===== config.mk =====
export PLATFORM = asap7
export DESIGN_NAME = alarm_led_driver
export DESIGN_NICKNAME = d
export VERILOG_FILES = /design/src/rtl/alarm_led_driver_pkg.sv /design/src/rtl/alarm_led_driver_blink_timer.sv /design/src/rtl/alarm_led_driver.sv
export SDC_FILE = /design/constraint.sdc
export NUM_CORES = 1
export LEC_CHECK = 0
export ABC_AREA = 1
export BUFFER_PORTS_ARGS = -buffer_cell BUFx2_ASAP7_75t_R
export CAP_MARGIN = 20
export CORE_AREA = 1 1 13.3 13.5
export CORNER = TC
export DETAILED_ROUTE_END_ITERATION = 6
export DIE_AREA = 0 0 14.3 14.5
export HOLD_SLACK_MARGIN = 8.0
export PLACE_DENSITY = 0.53
export SLEW_MARGIN = 20
export SYNTH_ARGS = -nofsm -noshare
export SYNTH_HDL_FRONTEND = slang
export SYNTH_SLANG_ARGS = --single-unit

===== constraint.sdc =====
# times in ps, capacitances in fF
create_clock -name clk -period 360 [get_ports clk]
set_clock_uncertainty 20 [all_clocks]
set_input_delay 18 -clock clk [delete_from_list [all_inputs] [get_ports clk]]
set_output_delay 18 -clock clk [all_outputs]
set_load 3 [all_outputs]

===== src/rtl/alarm_led_driver_pkg.sv =====
// Shared constants for the alarm LED annunciator.
// State codes, severity codes and LED patterns.
package alarm_led_driver_pkg;

  localparam logic [1:0] ST_IDLE     = 2'd0;
  localparam logic [1:0] ST_WARN     = 2'd1;
  localparam logic [1:0] ST_CRIT     = 2'd2;
  localparam logic [1:0] ST_ACK_HOLD = 2'd3;

  localparam logic [1:0] SEV_NONE = 2'd0;
  localparam logic [1:0] SEV_WARN = 2'd1;
  localparam logic [1:0] SEV_CRIT = 2'd2;

  localparam logic [9:0] PAT_OFF    = 10'h000;
  localparam logic [9:0] PAT_WARN_A = 10'h2AA;
  localparam logic [9:0] PAT_WARN_B = 10'h155;
  localparam logic [9:0] PAT_CRIT   = 10'h3FF;

  function automatic logic [1:0] classify(
    input logic [9:0] pat
  );
    logic [1:0] s;
    if (pat == PAT_OFF) begin
      s = SEV_NONE;
    end else if (pat == PAT_CRIT) begin
      s = SEV_CRIT;
    end else begin
      s = SEV_WARN;
    end
    return s;
  endfunction

endpackage


===== src/rtl/alarm_led_driver_blink_timer.sv =====
// Half-period blink timer with slow/fast terminal count.
// Clear restarts the count with phase high.
module blink_timer #(
  parameter int SLOW_HALF = 8,
  parameter int FAST_HALF = 2
) (
  input  logic clk,
  input  logic rst,
  input  logic clear,
  input  logic en,
  input  logic fast,
  output logic tc,
  output logic phase
);

  localparam int TW = (SLOW_HALF > 1) ? $clog2(SLOW_HALF) : 1;
  localparam logic [TW-1:0] SLOW_TC = TW'(SLOW_HALF - 1);
  localparam logic [TW-1:0] FAST_TC = TW'(FAST_HALF - 1);

  logic [TW-1:0] timer_q, timer_d;
  logic          phase_q, phase_d;
  logic [TW-1:0] tc_val;

  assign tc_val = fast ? FAST_TC : SLOW_TC;
  assign tc     = en & ~clear & (timer_q == tc_val);
  assign phase  = phase_q;

  always_comb begin
    timer_d = timer_q;
    phase_d = phase_q;
    if (clear) begin
      timer_d = '0;
      phase_d = 1'b1;
    end else if (en) begin
      if (timer_q == tc_val) begin
        timer_d = '0;
        phase_d = ~phase_q;
      end else begin
        timer_d = timer_q + 1'b1;
      end
    end else begin
      timer_d = '0;
    end
  end

  always_ff @(posedge clk or posedge rst) begin
    if (rst) begin
      timer_q <= '0;
      phase_q <= 1'b1;
    end else begin
      timer_q <= timer_d;
      phase_q <= phase_d;
    end
  end

endmodule


===== src/rtl/alarm_led_driver.sv =====
// Latched, blinking LED annunciator for the 10-bit alarm pattern.
// FSM, severity latch and registered LED mux.
module alarm_led_driver
  import alarm_led_driver_pkg::*;
#(
  parameter int CLK_HZ  = 50000000,
  parameter int SLOW_HZ = 1,
  parameter int FAST_HZ = 4
) (
  input  logic       clk,
  input  logic       rst,
  input  logic [9:0] alarm_in,
  input  logic       ack,
  output logic [9:0] led,
  output logic       alarm_active,
  output logic [1:0] severity
);

  localparam int SLOW_HALF = CLK_HZ / (2 * SLOW_HZ);
  localparam int FAST_HALF = CLK_HZ / (2 * FAST_HZ);

  logic [9:0] alarm_q;
  logic [1:0] state_q, state_d;
  logic [1:0] lsev_q, lsev_d;
  logic [9:0] led_q, led_d;
  logic       act_q, act_d;
  logic [1:0] sev_out_q;
  logic       upd_q, upd_d;
  logic [1:0] sev;
  logic       entry;
  logic       blink_en;
  logic       blink_fast;
  logic       blink_tc;
  logic       phase;
  logic [9:0] pat;

  assign sev        = classify(alarm_q);
  assign entry      = (state_d != state_q);
  assign blink_en   = (state_q == ST_WARN) | (state_q == ST_CRIT);
  assign blink_fast = (state_q == ST_CRIT);

  blink_timer #(
    .SLOW_HALF(SLOW_HALF),
    .FAST_HALF(FAST_HALF)
  ) u_blink (
    .clk  (clk),
    .rst  (rst),
    .clear(entry),
    .en   (blink_en),
    .fast (blink_fast),
    .tc   (blink_tc),
    .phase(phase)
  );

  // Escalation is checked before ack so a coincident ack is dropped.
  always_comb begin
    state_d = state_q;
    unique case (state_q)
      ST_IDLE: begin
        if (sev == SEV_CRIT) begin
          state_d = ST_CRIT;
        end else if (sev == SEV_WARN) begin
          state_d = ST_WARN;
        end
      end
      ST_WARN: begin
        if (sev == SEV_CRIT) begin
          state_d = ST_CRIT;
        end else if (ack) begin
          state_d = (sev != SEV_NONE) ? ST_ACK_HOLD : ST_IDLE;
        end
      end
      ST_CRIT: begin
        if (ack) begin
          state_d = (sev != SEV_NONE) ? ST_ACK_HOLD : ST_IDLE;
        end
      end
      ST_ACK_HOLD: begin
        if (sev == SEV_NONE) begin
          state_d = ST_IDLE;
        end else if (sev > lsev_q) begin
          state_d = ST_CRIT;
        end
      end
      default: state_d = ST_IDLE;
    endcase
  end

  always_comb begin
    lsev_d = lsev_q;
    if (entry) begin
      unique case (state_d)
        ST_WARN: lsev_d = SEV_WARN;
        ST_CRIT: lsev_d = SEV_CRIT;
        ST_IDLE: lsev_d = SEV_NONE;
        default: lsev_d = lsev_q;
      endcase
    end
  end

  always_comb begin
    pat = PAT_OFF;
    unique case (state_q)
      ST_WARN:     pat = phase ? PAT_WARN_A : PAT_WARN_B;
      ST_CRIT:     pat = phase ? PAT_CRIT : PAT_OFF;
      ST_ACK_HOLD: pat = (lsev_q == SEV_CRIT) ? PAT_CRIT : PAT_WARN_A;
      default:     pat = PAT_OFF;
    endcase
  end

  // The LED register only reloads after a state change or a phase flip.
  always_comb begin
    upd_d = entry | blink_tc;
    led_d = upd_q ? pat : led_q;
    act_d = blink_en;
  end

  always_ff @(posedge clk or posedge rst) begin
    if (rst) begin
      alarm_q   <= '0;
      state_q   <= ST_IDLE;
      lsev_q    <= SEV_NONE;
      led_q     <= PAT_OFF;
      act_q     <= 1'b0;
      sev_out_q <= SEV_NONE;
      upd_q     <= 1'b0;
    end else begin
      alarm_q   <= alarm_in;
      state_q   <= state_d;
      lsev_q    <= lsev_d;
      led_q     <= led_d;
      act_q     <= act_d;
      sev_out_q <= lsev_q;
      upd_q     <= upd_d;
    end
  end

  assign led          = led_q;
  assign alarm_active = act_q;
  assign severity     = sev_out_q;

endmodule


==> reports/results.ini, run 1 <==
[timing]
tightest_slew_ps = 107
finalSetupViolCount = 0
max_slew_margin_pct = 66.6
fin_ws_ps = 8.42
period_share_pct = 97.7
fmax_mhz = 2840
report.final.slew_viol_count = 0
period_needed_ps = 352
hold_viol = 0
setup_tns_ps = 0

[clock_tree]
cts_tree = built
insertion_delay_ps = 59
cts_made_buffers = 5
ctsLongestPathBuffers = 2
cts_sinks = 46
clk_pin_slew_ps = 28
root_buffer = BUFx4
cts-htree-levels = 2

[worst_setup_path]
cp.required_ps = 383
arrival_ps = 374
cp-start-kind = flop
crit_type = flop to flop
crit_path_max_fanout = 10
end_kind = flop

[floorplan]
start_util_pct = 31.0
core_area_sq_um = 152
die-area_sq_um = 207
rows = 46
die_h_microns = 14.5
die_x_microns = 14.3
io_pins = 26

[global_route]
overflow = 0
grt_pass1_wl_microns = 1420
grt_usage_pct = 5.24
grt_start_max_net_pins = 24
grt_pass1_vias = 3022

[synthesis]
syn_area_sq_um = 47.2
synth_top_cell_by_area = DFFASRHQNx1
yosysWarnings = 1
synthTopCellsByArea = DFFASRHQNx1, NOR2x2, NOR2x1
synthTopCellsByCount = DFFASRHQNx1, INVx1, NOR2x1
avgSynthCellArea_sq_um = 0.142
ys_ff_latch = 46
async_reset_ff_share_pct = 100
yosys.area.top_type_share_pct = 36.9
synth_top_flop_cell = DFFASRHQNx1
yosysMostFrequentCell = DFFASRHQNx1
ys_types = 37
postSynthCellCount = 333
ys_seq_area_share_pct = 36.9

[placement]
port_buffers = 25
dp_hpwl_microns = 585
globalplace.congestion = 0.539
place_worst_setup_slack_ps = 1.74

[route]
dr_wl_m4_microns = 40
routed_wl_microns = 835
drt-m2-wl_microns = 346
via_per_inst = 5.50
post_drt_wl_per_cell_microns = 1.48
drcViolationCount = 0
wl_m3_microns = 422
vias = 3106
antenna_left = 0
first_pass_iters = 3
drtIter0Drc = 41

[power_and_ir_drop]
power.total_w = 0.000707
leakage_nw = 41.9
irDropWorstVdd_v = 0.00495
power_density_nw_per_um2 = 12000

[finish]
drive_above_1_share_pct = 40.6
antenna_cells = 0
final_util_pct = 38.7
nets = 485
area_growth_pct = 24.7

[worst_hold_path]
hp-class = input port to flop

[status]
status = finished clean

[job]
drv_cap = 0

==> critical path: stages, from the launching register on <==
cell and delay (ps):
DFFASRHQNx1 80, BUFx6f 32, INVx3 16, NOR2x2 15, INVx1 14, OAI21x1 11, NAND2x1 17, OAI21x1 15
OAI21x1 21, AND2x4 28, NAND2x2 19, BUFx12f 28, NOR2x2 13
==> through the flow <==
stage / hold WS (ps) / cell area [sq um] / instances
after detailed placement: 3.48 / 52.5 / 491
after floorplan: -12.4 / 49.2 / 378
after CTS: 8.91 / 57.6 / 557
after global placement: 3.36 / 52.5 / 491
after global routing: 11.5 / 58.9 / 565
final: 10.5 / 58.9 / 565
==> metal layers <==
metal	GRT usage, %	part of all wire, %	vias to the layer above
M1	-	-	1273
M2	11.7	41	1719
M3	11.0	51	93
M4	1.02	4.8	21
M5	1.70	3.1	0
M6	0	0	0
M7	0	0	-
==> cells by family (layout without fill, tap and decap cells) <==
group,after synthesis,count (layout),share of synthesized area [%]
XOR/XNOR,15,15,5.10
AO/OA/AOI/OAI,44,44,10.0
other,1,46,0.0927
flip-flops,46,46,36.9
AND/OR/NAND/NOR,165,166,37.8
buffers and inverters,62,156,9.98
==> state kept, by name, summed over array words and instances, names as in the netlist <==
name             cells
u_blink.timer_q     25
alarm_q             10
led                  2
lsev_q               2
severity             2
state_q              2
alarm_active         1
u_blink.phase        1
upd_q                1
==> worst paths after layout <==
path	cells after the start	end	from	slack (ps)
max	12	u_blink.timer_q[14]	state_q[1]	8
min	6	state_q[1]	ack	10
max reg2reg	12	u_blink.timer_q[14]	state_q[1]	8
min reg2reg	1	severity[1]	lsev_q[1]	35
max in group asynchronous	8	u_blink.timer_q[17]	rst	223
min in group asynchronous	7	u_blink.phase	rst	18
==> cells in the final DEF (no fill, tap or decap), drive strengths merged <==
master / instances
AND2: 10
AND3: 15
AND4: 1
AND5: 3
AO21: 11
AO32: 1
AOI21: 15
BUF: 109
DFFASRHQN: 46
INV: 47
NAND2: 38
NAND3: 12
NOR2: 64
NOR3: 3
OA21: 5
OA211: 2
OAI21: 10
OR2: 3
OR3: 16
OR4: 1
TIEHI: 46
XNOR2: 2
XOR2: 13
==> cell type report <==
class / instances / area, sq um
Inverter: 44 / 2.14
Tie cell: 46 / 2.01
Multi-Input combinational cell: 225 / 25.3
Clock inverter: 3 / 0.248
Sequential cell: 46 / 17.4
Fill cell: 735 / 93.4
Timing Repair Buffer: 104 / 8.49
Clock buffer: 5 / 0.510
Tap cell: 92 / 2.68
==> what timing repair did <==
action	4_1_cts	5_1_grt
setup buffers	1	6
pin swaps	0	0
resized for setup	0	9
hold buffers	57	0
gates cloned	0	2
endpoints found under the setup margin	8	24
hold endpoints to repair	36	0
==> where the power goes <==
| group | total (W) | internal (W) | switching (W) |
|---|---|---|---|
| combinational | 0.000475 | 0.000176 | 0.000298 |
| clock | 0.0000827 | 0.0000292 | 0.0000535 |
| sequential | 0.000150 | 0.000136 | 0.0000138 |
| total | 0.000707 | 0.000342 | 0.000366 |
Power figures use the tool's default switching activity.
==> inputs of run 2 (changes only) <==
--- a/config.mk
+++ b/config.mk
@@ -7,11 +7,10 @@
 export LEC_CHECK = 0
-export ABC_AREA = 1
 export BUFFER_PORTS_ARGS = -buffer_cell BUFx2_ASAP7_75t_R
 export CAP_MARGIN = 20
-export CORE_AREA = 1 1 13.3 13.5
+export CORE_AREA = 1 1 11.6 11.8
 export CORNER = TC
 export DETAILED_ROUTE_END_ITERATION = 6
-export DIE_AREA = 0 0 14.3 14.5
+export DIE_AREA = 0 0 12.6 12.8
 export HOLD_SLACK_MARGIN = 8.0
-export PLACE_DENSITY = 0.53
+export PLACE_DENSITY = 0.54
 export SLEW_MARGIN = 20
==> constraint.sdc (replaced) <==
# times in ps, capacitances in fF
create_clock -name clk -period 360 [get_ports clk]
set_clock_uncertainty 20 [all_clocks]
set_input_delay 0 -clock clk [delete_from_list [all_inputs] [get_ports clk]]
set_output_delay 0 -clock clk [all_outputs]
set_load 3 [all_outputs]
==> reports/results.ini, run 2 <==
[route]
antenna_left = 0  ; unchanged
drt-m2-wl_microns = 267  ; -23%
first_pass_iters = 3  ; unchanged
top_layer = M5
drtIter0Drc = 40  ; -2.4%
post_drt_wl_per_cell_microns = 1.45  ; -1.7%
drcViolationCount = 0  ; unchanged
routed_wl_microns = 677  ; -19%
wl_m3_microns = 350  ; -17%
dr_wl_m4_microns = 45  ; +13%
via_per_inst = 5.64  ; +2.6%
vias = 2629  ; -15%

[clock_tree]
cts_made_buffers = 5  ; unchanged
clk_pin_slew_ps = 44  ; +16 ps
cts-resized-gates = 0  ; unchanged
insertion_delay_ps = 57  ; -2 ps
cts-htree-levels = 2  ; unchanged
root_buffer = BUFx2
ctsLongestPathBuffers = 2  ; unchanged
cts_sinks = 46  ; unchanged
cts_setup_buffers = 0  ; -1
cts_tree = built

[synthesis]
synthTopCellsByCount = DFFASRHQNx1, INVx1, AND3x1
yosysWarnings = 1  ; unchanged
ys_seq_area_share_pct = 49.7  ; +13 points
yosys.area.top_type_share_pct = 49.7  ; +13 points
ys_ff_latch = 46  ; unchanged
avgSynthCellArea_sq_um = 0.152  ; +7.2%
postSynthCellCount = 231  ; -31%
yosysMostFrequentCell = DFFASRHQNx1
synth_top_flop_cell = DFFASRHQNx1
syn_area_sq_um = 35.1  ; -26%
async_reset_ff_share_pct = 100  ; unchanged
synth_top_cell_by_area = DFFASRHQNx1
synthTopCellsByArea = DFFASRHQNx1, AND3x1, AND4x1
ys_types = 33  ; -11%

[finish]
instances_no_fill = 466  ; -18%
largest_reg_flops = 25  ; unchanged
layout_common_cells = BUFx2, DFFASRHQNx1, TIEHIx1
drive_above_1_share_pct = 43.0  ; +2.4 points
area_growth_pct = 37.3
nets = 400  ; -18%
top_regs = u_blink.timer_q (25), alarm_q (10)
fin_area_sq_um = 48.2  ; -18%
largest-register = u_blink.timer_q
antenna_cells = 0  ; unchanged
mostFrequentLayoutCell = BUFx2

[timing]
hold_viol = 0  ; unchanged
fin_ws_ps = 6.11  ; -2.32 ps
fmax_mhz = 2830  ; -0.65%
report.final.slew_viol_count = 0  ; unchanged
period_share_pct = 98.3  ; +0.64 points
rsz0062_at_grt = true
tightest_slew_ps = 123  ; +15.7 ps
finalSetupViolCount = 0  ; unchanged
period_needed_ps = 354  ; +2.32 ps
whs_ps = 13.9  ; +3.41 ps
max_slew_margin_pct = 61.7  ; -4.9 points

[floorplan]
die-area_sq_um = 161  ; -22%
core_area_sq_um = 111  ; -27%
start_util_pct = 31.7  ; +0.65 points
die_h_microns = 12.8  ; -12%
die_x_microns = 12.6  ; -12%
io_pins = 26  ; unchanged
rows = 39  ; -15%

[worst_setup_path]
cp.required_ps = 382  ; about the same
crit_type = flop to flop
end_kind = flop
arrival_ps = 375  ; about the same
slowest_stage = DFFASRHQNx1
crit_chain = OR4x1 > OR5x1 > OR5x1 > OR5x1 > XNOR2x1 > AND3x2
cp-start-kind = flop
cp_common_cell = OR5x1
r2r-end = u_blink.timer_q[24]
reg2reg_slack_ps = 6  ; -2 ps
rr_startpoint = u_blink.timer_q[7]
cpPeakStageDelay_ps = 68  ; -12 ps
crit_path_max_fanout = 5  ; -5
rr_worst_depth = 6  ; -6

[power_and_ir_drop]
power_density_nw_per_um2 = 6470  ; -46%
leakage_nw = 37.5  ; -10%
irDropWorstVdd_v = 0.00378  ; -24%
power.total_w = 0.000311  ; -56%

[placement]
port_buffers = 25  ; unchanged
placed_cells = 388  ; -21%
place_worst_setup_slack_ps = -0.889  ; -2.63 ps
dp_hpwl_microns = 463  ; -21%
globalplace.congestion = 0.538  ; -0.22%
place_area_sq_um = 42.2  ; -20%

[job]
drv_cap = 0  ; unchanged

[global_route]
grt_pass1_vias = 2556  ; -15%
overflow = 0  ; unchanged
grt_pass1_wl_microns = 1160  ; -18%
grt_usage_pct = 5.49  ; +0.24 points
grt_start_max_net_pins = 30  ; +25%

[worst_hold_path]
hp-class = input port to async pin

[status]
status = finished clean

==> run 2: layout make-up <==
class	instances	area, sq um
Clock buffer	7	0.773
Clock inverter	1	0.0729
Fill cell	597	62.7
Inverter	25	1.11
Multi-Input combinational cell	143	15.3
Sequential cell	46	17.4
Tap cell	78	2.27
Tie cell	46	2.01
Timing Repair Buffer	120	9.17
==> run 2: cells by family after synthesis <==
kind of cell               Yosys count  share of synthesized area, %
and+or+nand+nor                     92                          25.3
DFF                                 46                          49.7
buffers and inverters               41                          6.52
AOI/OAI and AO/OA                   39                          12.9
xor gates and xnor gates            11                          5.07
adders and majority gates            1                         0.374
other                                1                         0.125
==> run 2: how the worst max path moves through the flow <==
stage | from | depth (start not counted) | slack [ps] | endpoint
finish | u_blink.timer_q[7] | 6 | 6 | u_blink.timer_q[24]
global route | u_blink.timer_q[6] | 6 | -3 | u_blink.timer_q[24]
CTS | u_blink.timer_q[6] | 6 | 4 | u_blink.timer_q[24]
detailed placement | u_blink.timer_q[6] | 6 | -0.9 | u_blink.timer_q[24]
global placement | u_blink.timer_q[7] | 6 | 3 | u_blink.timer_q[24]
floorplan | u_blink.timer_q[0] | 8 | -44 | u_blink.timer_q[24]
==> run 2: stage by stage <==
step,TNS [ps],utilization [%]
after global placement,0,38.1
after detailed placement,-0.889,38.1
after CTS,0,43.4
after global routing,-2.53,43.4
after floorplan,-163,-
final,0,43.4
==> run 2: report_power, final <==
part | switching, W | internal (W)
clock network | 0.0000498 | 0.0000386
registers | 0.00000571 | 0.000116
logic | 0.0000562 | 0.0000450
==> run 2: metal layers <==
metal	GRT usage [%]	vias up
M1	-	1057
M2	11.5	1463
M3	12.0	97
M4	1.63	12
M5	1.58	0
M6	0	0
M7	0	-
==> run 2: what timing repair did <==
action                                  in CTS  in global routing
endpoints found under the setup margin       2                  2
hold buffers                                70                  0
pin swaps                                    1                  1
endpoints found under the hold margin       85                  0
==> run 2: worst max-delay path, delay by kind of cell (launching register included) <==
family / cells / cell delay [ps]
xor+xnor: 1 / 15
simple gates: 5 / 237
flops: 1 / 68
==> inputs of run 3 (changes only) <==
Settings changed: PLACE_DENSITY 0.54 to 0.52.
Clock period 360 ps to 380 ps, I/O delays scaled along.
==> reports/results.ini, run 3 (synthesized netlist as in run 2, its figures left out) <==
[placement]
place_area_sq_um = 41.6  ; -1.6%
place_worst_setup_slack_ps = 16.9  ; +17.8 ps
globalplace.congestion = 0.536  ; -0.32%
port_buffers = 25  ; unchanged
dp_hpwl_microns = 457  ; -1.3%

[timing]
period_needed_ps = 369  ; +14.8 ps
period_share_pct = 97.0  ; -1.3 points
rsz0062_at_grt = false
report.final.slew_viol_count = 0  ; unchanged
finalSetupViolCount = 0  ; unchanged
fmax_mhz = 2710  ; -4.0%
max_slew_margin_pct = 60.8  ; -0.85 points
hold_viol = 0  ; unchanged
fin_ws_ps = 11.3  ; +5.20 ps
tightest_slew_ps = 125  ; +2.73 ps

[floorplan]
rows = 39  ; unchanged
start_util_pct = 31.7  ; unchanged
core_area_sq_um = 111  ; unchanged
die_x_microns = 12.6  ; unchanged
die_h_microns = 12.8  ; unchanged
die-area_sq_um = 161  ; unchanged
io_pins = 26  ; unchanged

[worst_setup_path]
r2r-end = u_blink.timer_q[24]
cp-start-kind = flop
rr_worst_depth = 6  ; unchanged
reg2reg_slack_ps = 11  ; +5 ps
cp_top_family = simple AND/OR/NAND/NOR gates
cp_common_cell = OR5x1
crit_buf_inv = 0  ; unchanged
crit_chain = OR4x1 > OR5x1 > OR5x1 > OR5x1 > XNOR2x1 > AND3x2
arrival_ps = 388  ; +13 ps
crit_type = flop to flop
cpPeakStageDelay_ps = 71  ; +4 ps
crit_path_max_fanout = 5  ; unchanged
cp-startpoint = u_blink.timer_q[4]
rr_startpoint = u_blink.timer_q[4]
end_kind = flop
slowest_stage = DFFASRHQNx1
cp.required_ps = 400  ; +18 ps
cp.depth = 6  ; unchanged

[finish]
nets = 394  ; -1.5%
largest-register = u_blink.timer_q
antenna_cells = 0  ; unchanged
mostFrequentLayoutCell = BUFx2
fillers = 552  ; -7.5%
multi_input_area_sq_um = 15.5  ; +0.95%
layout_common_cells = BUFx2, DFFASRHQNx1, TIEHIx1
fin_area_sq_um = 47.5  ; -1.4%
regArea_sq_um = 17.4  ; unchanged
drive_above_1_share_pct = 42.7  ; -0.37 points
largest_reg_flops = 25  ; unchanged
area_growth_pct = 35.4
top_regs = u_blink.timer_q (25), alarm_q (10)

[clock_tree]
clk_pin_slew_ps = 47  ; +3 ps
root_buffer = BUFx2
cts_sinks = 46  ; unchanged
cts_made_buffers = 5  ; unchanged
cts_tree = built
ctsLongestPathBuffers = 2  ; unchanged
cts-htree-levels = 2  ; unchanged
insertion_delay_ps = 58  ; about the same

[power_and_ir_drop]
swShare_pct = 38.9  ; +3.1 points
power.total_w = 0.000276  ; -12%
p_comb_share_pct = 33.9  ; +1.4 points
clockPowerShare_pct = 24.2  ; -4.2 points
irDropWorstVdd_v = 0.00367  ; -3.1%
p_switching_w = 0.000107  ; -3.9%
leakage_nw = 35.8  ; -4.6%
power_density_nw_per_um2 = 5800  ; -10%
p_int_w = 0.000168  ; -16%
sequentialPowerShare_pct = 41.9  ; +2.8 points

[route]
vias = 2527  ; -3.9%
drcViolationCount = 0  ; unchanged
antenna_left = 0  ; unchanged
post_drt_wl_per_cell_microns = 1.44  ; -0.79%
drtIter0Drc = 58  ; +45%
routed_wl_microns = 663  ; -2.1%
via_per_inst = 5.49  ; -2.6%
first_pass_iters = 2  ; -1

[status]
status = finished clean

[global_route]
grt_pass1_wl_microns = 1130  ; -2.8%
overflow = 0  ; unchanged
grt_start_max_net_pins = 30  ; unchanged
grt_usage_pct = 5.25  ; -0.23 points
grt_pass1_vias = 2469  ; -3.4%

[worst_hold_path]
hp-class = input port to async pin

[job]
drv_cap = 0  ; unchanged

==> run 3: power by group through the flow <==
stage | Clock (W) | Combinational, W | Sequential, W
floorplan | 0 | 0.0000675 | 0.000119
global placement | 0 | 0.0000823 | 0.000120
detailed placement | 0 | 0.0000825 | 0.000120
CTS | 0.0000681 | 0.0000939 | 0.000116
global route | 0.0000713 | 0.0000992 | 0.000116
finish | 0.0000666 | 0.0000934 | 0.000116
==> run 3: final cells by class <==
type                            count  share of cell area, %
Clock inverter                      3                  0.522
Tap cell                           78                   4.79
Clock buffer                        5                  0.767
Sequential cell                    46                   36.7
Multi-Input combinational cell    143                   32.6
Tie cell                           46                   4.24
Timing Repair Buffer              114                   18.1
Inverter                           25                   2.33
==> run 3: stage by stage <==
stage	std cells	TNS, ps	hold slack, ps	utilization, %
2_1_floorplan	276	-59.0	-30.4	-
3_3_place_gp	381	0	-14.5	37.5
3_5_place_dp	381	0	-14.5	37.5
4_1_cts	459	0	12.2	42.6
5_1_grt	460	0	14.0	42.8
6_report	460	0	11.4	42.8
==> run 3: tightest hold or removal path: stages <==
cell and delay, ps:
BUFx2 15, BUFx2 17, BUFx2 17, BUFx2 17, BUFx2 18, INVx2 9, BUFx3 34
==> run 3: how the worst max path moves through the flow <==
stage	slack, ps	end
global placement	20	u_blink.timer_q[14]
detailed placement	17	u_blink.timer_q[24]
floorplan	-24	u_blink.timer_q[24]
global route	2	u_blink.timer_q[24]
CTS	9	u_blink.timer_q[24]
finish	11	u_blink.timer_q[24]
==> run 3: timing repair <==
| item | CTS | global route |
|---|---|---|
| hold buffers | 70 | 0 |
| setup buffers | 0 | 1 |
| gates resized for setup | 0 | 2 |
| endpoints found under the setup margin | 0 | 6 |
| hold endpoints to repair | 57 | 0 |
==> run 3: per-layer routing <==
metal / track usage [%] / wire length (microns)
M6: 0 / 0
M4: 1.38 / 34
M3: 10.9 / 329
M5: 1.27 / 10
M7: 0 / 0
M2: 12.0 / 289
